**config.mk**
```make
export PLATFORM = ihp-sg13g2
export DESIGN_NAME = mux_2x1
export DESIGN_NICKNAME = d
export VERILOG_FILES = /design/src/rtl/mux_2x1.sv
export SDC_FILE = /design/constraint.sdc
export NUM_CORES = 1
export LEC_CHECK = 0
export BUFFER_PORTS_ARGS = -buffer_cell sg13g2_buf_1
export CAP_MARGIN = 20
export CORE_AREA = 17 17 80 83
export DETAILED_ROUTE_END_ITERATION = 10
export DIE_AREA = 0 0 97 100
export PLACE_DENSITY_LB_ADDON = 0.3
export SLEW_MARGIN = 20
export SYNTH_ARGS = -nofsm -noshare
export SYNTH_HDL_FRONTEND = slang
export SYNTH_SLANG_ARGS = --single-unit
export TNS_END_PERCENT = 50
```
**constraint.sdc**
```tcl
create_clock -name clk -period 0.8 [get_ports clk]
set_input_delay 0.04 -clock clk [delete_from_list [all_inputs] [get_ports clk]]
set_output_delay 0.04 -clock clk [all_outputs]
set_load 0.1 [all_outputs]
```
**src/rtl/mux_2x1.sv**
```systemverilog
// rtl/mux_2x1.sv - registered 2:1 mux with optional select-change counter (MUX_2X1_SWITCH_COUNT_EN)
module mux_2x1 #(
   parameter int WIDTH = 1,
   parameter int CNT_W = 8
) (
   input  logic             clk,
   input  logic             rst,
   input  logic [WIDTH-1:0] a,
   input  logic [WIDTH-1:0] b,
   input  logic             sel,
   input  logic             in_valid,
   output logic [WIDTH-1:0] out,
   output logic             out_valid,
   output logic             out_sel
`ifdef MUX_2X1_SWITCH_COUNT_EN
   ,
   output logic [CNT_W-1:0] switch_count
`endif
);

   // Capture the selected input and its select on every accepted sample; hold otherwise.
   always_ff @(posedge clk or posedge rst) begin
      if (rst) begin
         out       <= '0;
         out_sel   <= 1'b0;
         out_valid <= 1'b0;
      end else begin
         out_valid <= in_valid;
         if (in_valid) begin
            out     <= sel ? b : a;
            out_sel <= sel;
         end
      end
   end

`ifdef MUX_2X1_SWITCH_COUNT_EN
   // out_sel only means "previous accepted sel" once a sample has been taken since reset.
   logic first_seen;

   // Count select changes between consecutive accepted samples, saturating at all-ones.
   always_ff @(posedge clk or posedge rst) begin
      if (rst) begin
         first_seen   <= 1'b0;
         switch_count <= '0;
      end else if (in_valid) begin
         first_seen <= 1'b1;
         if (first_seen && (sel != out_sel) && (switch_count != {CNT_W{1'b1}})) begin
            switch_count <= switch_count + 1'b1;
         end
      end
   end
`endif

endmodule

```
==> results by group <==
Clock tree
  • Hold buffer count at CTS: 0
  • Resize count post-CTS: 0
  • Cts bufs inserted: 3
  • Post-CTS Setup Bufs: 0
  • Deepest clock path buffer count: 2
  • CTS Sinks: 3
  • CTS tree: done
  • Clock latency on the worst-skew pair: 0.13 ns
  • H-tree depth: 1
  • Clk root buf: buf_2
  • Clk slew on worst S/H paths: 0.03 ns

Drt
  • Metal3 routed WL: 375 µm
  • DR iter-0 viols: 5
  • Drt via density: 4.68
  • Pre-antenna DRT Iters: 2
  • Routed via count: 89
  • Wire length on Metal2: 175 µm
  • Avg WL per Cell: 28.9 µm
  • Metal4 WL post-DR: 0 µm
  • Routed Antenna Nets: 0
  • DRC: 0
  • Final Routed Wirelength: 550 µm

STA
  • Relative slew slack: 91.2%
  • Number of max-fanout violations in the final report: 0
  • Worst-case clock skew: 0 ns
  • Final Setup Violations: 0
  • Final Max Slew Viols: 0
  • Worst-margin pin slew: 0.221 ns
  • Min Tclk post-route: 0.585 ns
  • Endpoints failing hold: 0
  • Fmax: 1710 MHz
  • Final TNS setup: 0 ns
  • Fin worst setup slack: 0.215 ns
  • Final period util: 73.1%
  • RSZ-0062 raised after global routing: false

GRT
  • Vias in the first global route: 110
  • GRT Overall Usage: 1.04%
  • Initial antenna violation count: 0
  • First-pass GRT wire length: 784 µm
  • Largest net degree at the start of global routing: 4
  • Global route overflow: 0

Synthesis
  • Syn avg cell area: 29.8 µm²
  • Dominant cells by area after synthesis: dfrbpq_1, mux2_1, mux2_2, inv_1
  • Post-synth top area cell: dfrbpq_1
  • Top-area cell type share of the netlist area: 70.4%
  • Syn nets: 13
  • Yosys reg bits: 3
  • Sequential fraction of the synthesis area: 70.4%
  • Total of warnings raised by yosys: 1
  • Cell Area, Synth: 209 µm²
  • Distinct cells, synth: 4
  • Mapped Cells: 7

Die
  • Placeable Area: 3770 µm²
  • Num rows: 16
  • Die Ht: 100 µm
  • Die width: 97 µm
  • N_taps: 0
  • Die area: 9700 µm²
  • Initial core utilization: 5.53%
  • I/O pin total: 9

Worst hold path
  • Hold Path Class: input port to register

Final layout
  • Number of nets in the layout: 26
  • Commonest non-fill, non-tap cell in the layout: buf_2
  • Fillcell total: 300
  • Most frequent cells in the layout: buf_2, buf_1, dfrbpq_1, inv_1, mux2_1
  • Syn-to-layout area delta: 46.1%
  • # diodes: 0
  • Fin util: 8.08%
  • Layout cell share with drive strength beyond 1: 36.8%
  • Area of the multi-input gates: 56.2 µm²
  • Sequential Area: 147 µm²

Power and ir drop
  • Peak supply drop: 0.000518 V
  • Pwr/cell area: 1400 nW/µm²
  • Leakage power: 215 nW

Setup path
  • CP max stage cell: buf_2
  • CP cell instances: buf_2
  • CP top delay family: buffers and inverters
  • Reg2reg setup slack: 0.38 ns
  • Worst EP arrival: 0.54 ns
  • Critical Path Fanout Max: 2
  • Worst endpoint required time: 0.76 ns
  • Startpoint Class: register
  • CP max stage delay: 0.22 ns
  • Buf+Inv Stages, Crit Path: 1
  • Critical Path End Type: output pin
  • Crit path kind: register to output pin

Place
  • Worst slack at placement: 0.290 ns
  • I/O Buffers: 8
  • Routability cong.: 0.489

Run status
  • Status: completed

Job
  • Maxcap violations: 0
==> worst paths after layout <==
kind / startpoint / end / cells after the start
setup / recovery: out_sel / out_sel / 1
hold / removal: in_valid / out_valid / 1
setup reg to reg: out_sel / out_sel / 1
hold reg to reg: out / out / 1
max in group asynchronous: rst / out / 2
min in group asynchronous: rst / out_sel / 2
==> routing by layer <==
layer | global-route usage (%) | share of wire (%) | vias up
Metal1 | - | - | 49
Metal2 | 1.70 | 32 | 40
Metal3 | 2.32 | 68 | 0
Metal4 | 0 | 0 | 0
Metal5 | 0 | 0 | -
==> registers in the layout, summed over array words and instances, names as in the netlist <==
| register | count |
|---|---|
| out_valid | 1 |
| out | 1 |
| out_sel | 1 |
==> cells in the mapped netlist (all sizes together) <==
cell type and count:
mux2 3, inv 1, dfrbpq 3
==> kinds of logic (layout without fill, tap and decap cells) <==
group | count (synthesis) | after routing | share of synthesized area, %
buffers and inverters | 1 | 13 | 2.61
flip-flops | 3 | 3 | 70.4
multiplexers | 3 | 3 | 27.0
==> power breakdown <==
part           total (W)  internal [W]  switching (W)
registers       0.000218      0.000214     0.00000379
logic          0.0000790     0.0000208      0.0000582
clock network   0.000128     0.0000769      0.0000513
total           0.000425      0.000312       0.000113
==> through the flow <==
step | std cells | power, W | hold slack [ns] | instance area [µm²]
global placement | 15 | 0.000299 | 0.178 | 272
floorplan | 7 | 0.000278 | 0.0722 | 209
CTS | 19 | 0.000427 | 0.0349 | 305
global route | 19 | 0.000445 | 0.0271 | 305
detailed placement | 15 | 0.000299 | 0.182 | 272
finish | 19 | 0.000425 | 0.0345 | 305
==> final cells by class <==
type,count,share of cell area [%]
sequential,3,48.2
timing repair buffer,8,20.8
clock inverter,1,1.79
multi-input combinational,3,18.5
clock buffer,3,8.93
inverter,1,1.79
No activity file was read; power rests on OpenSTA's default activity.
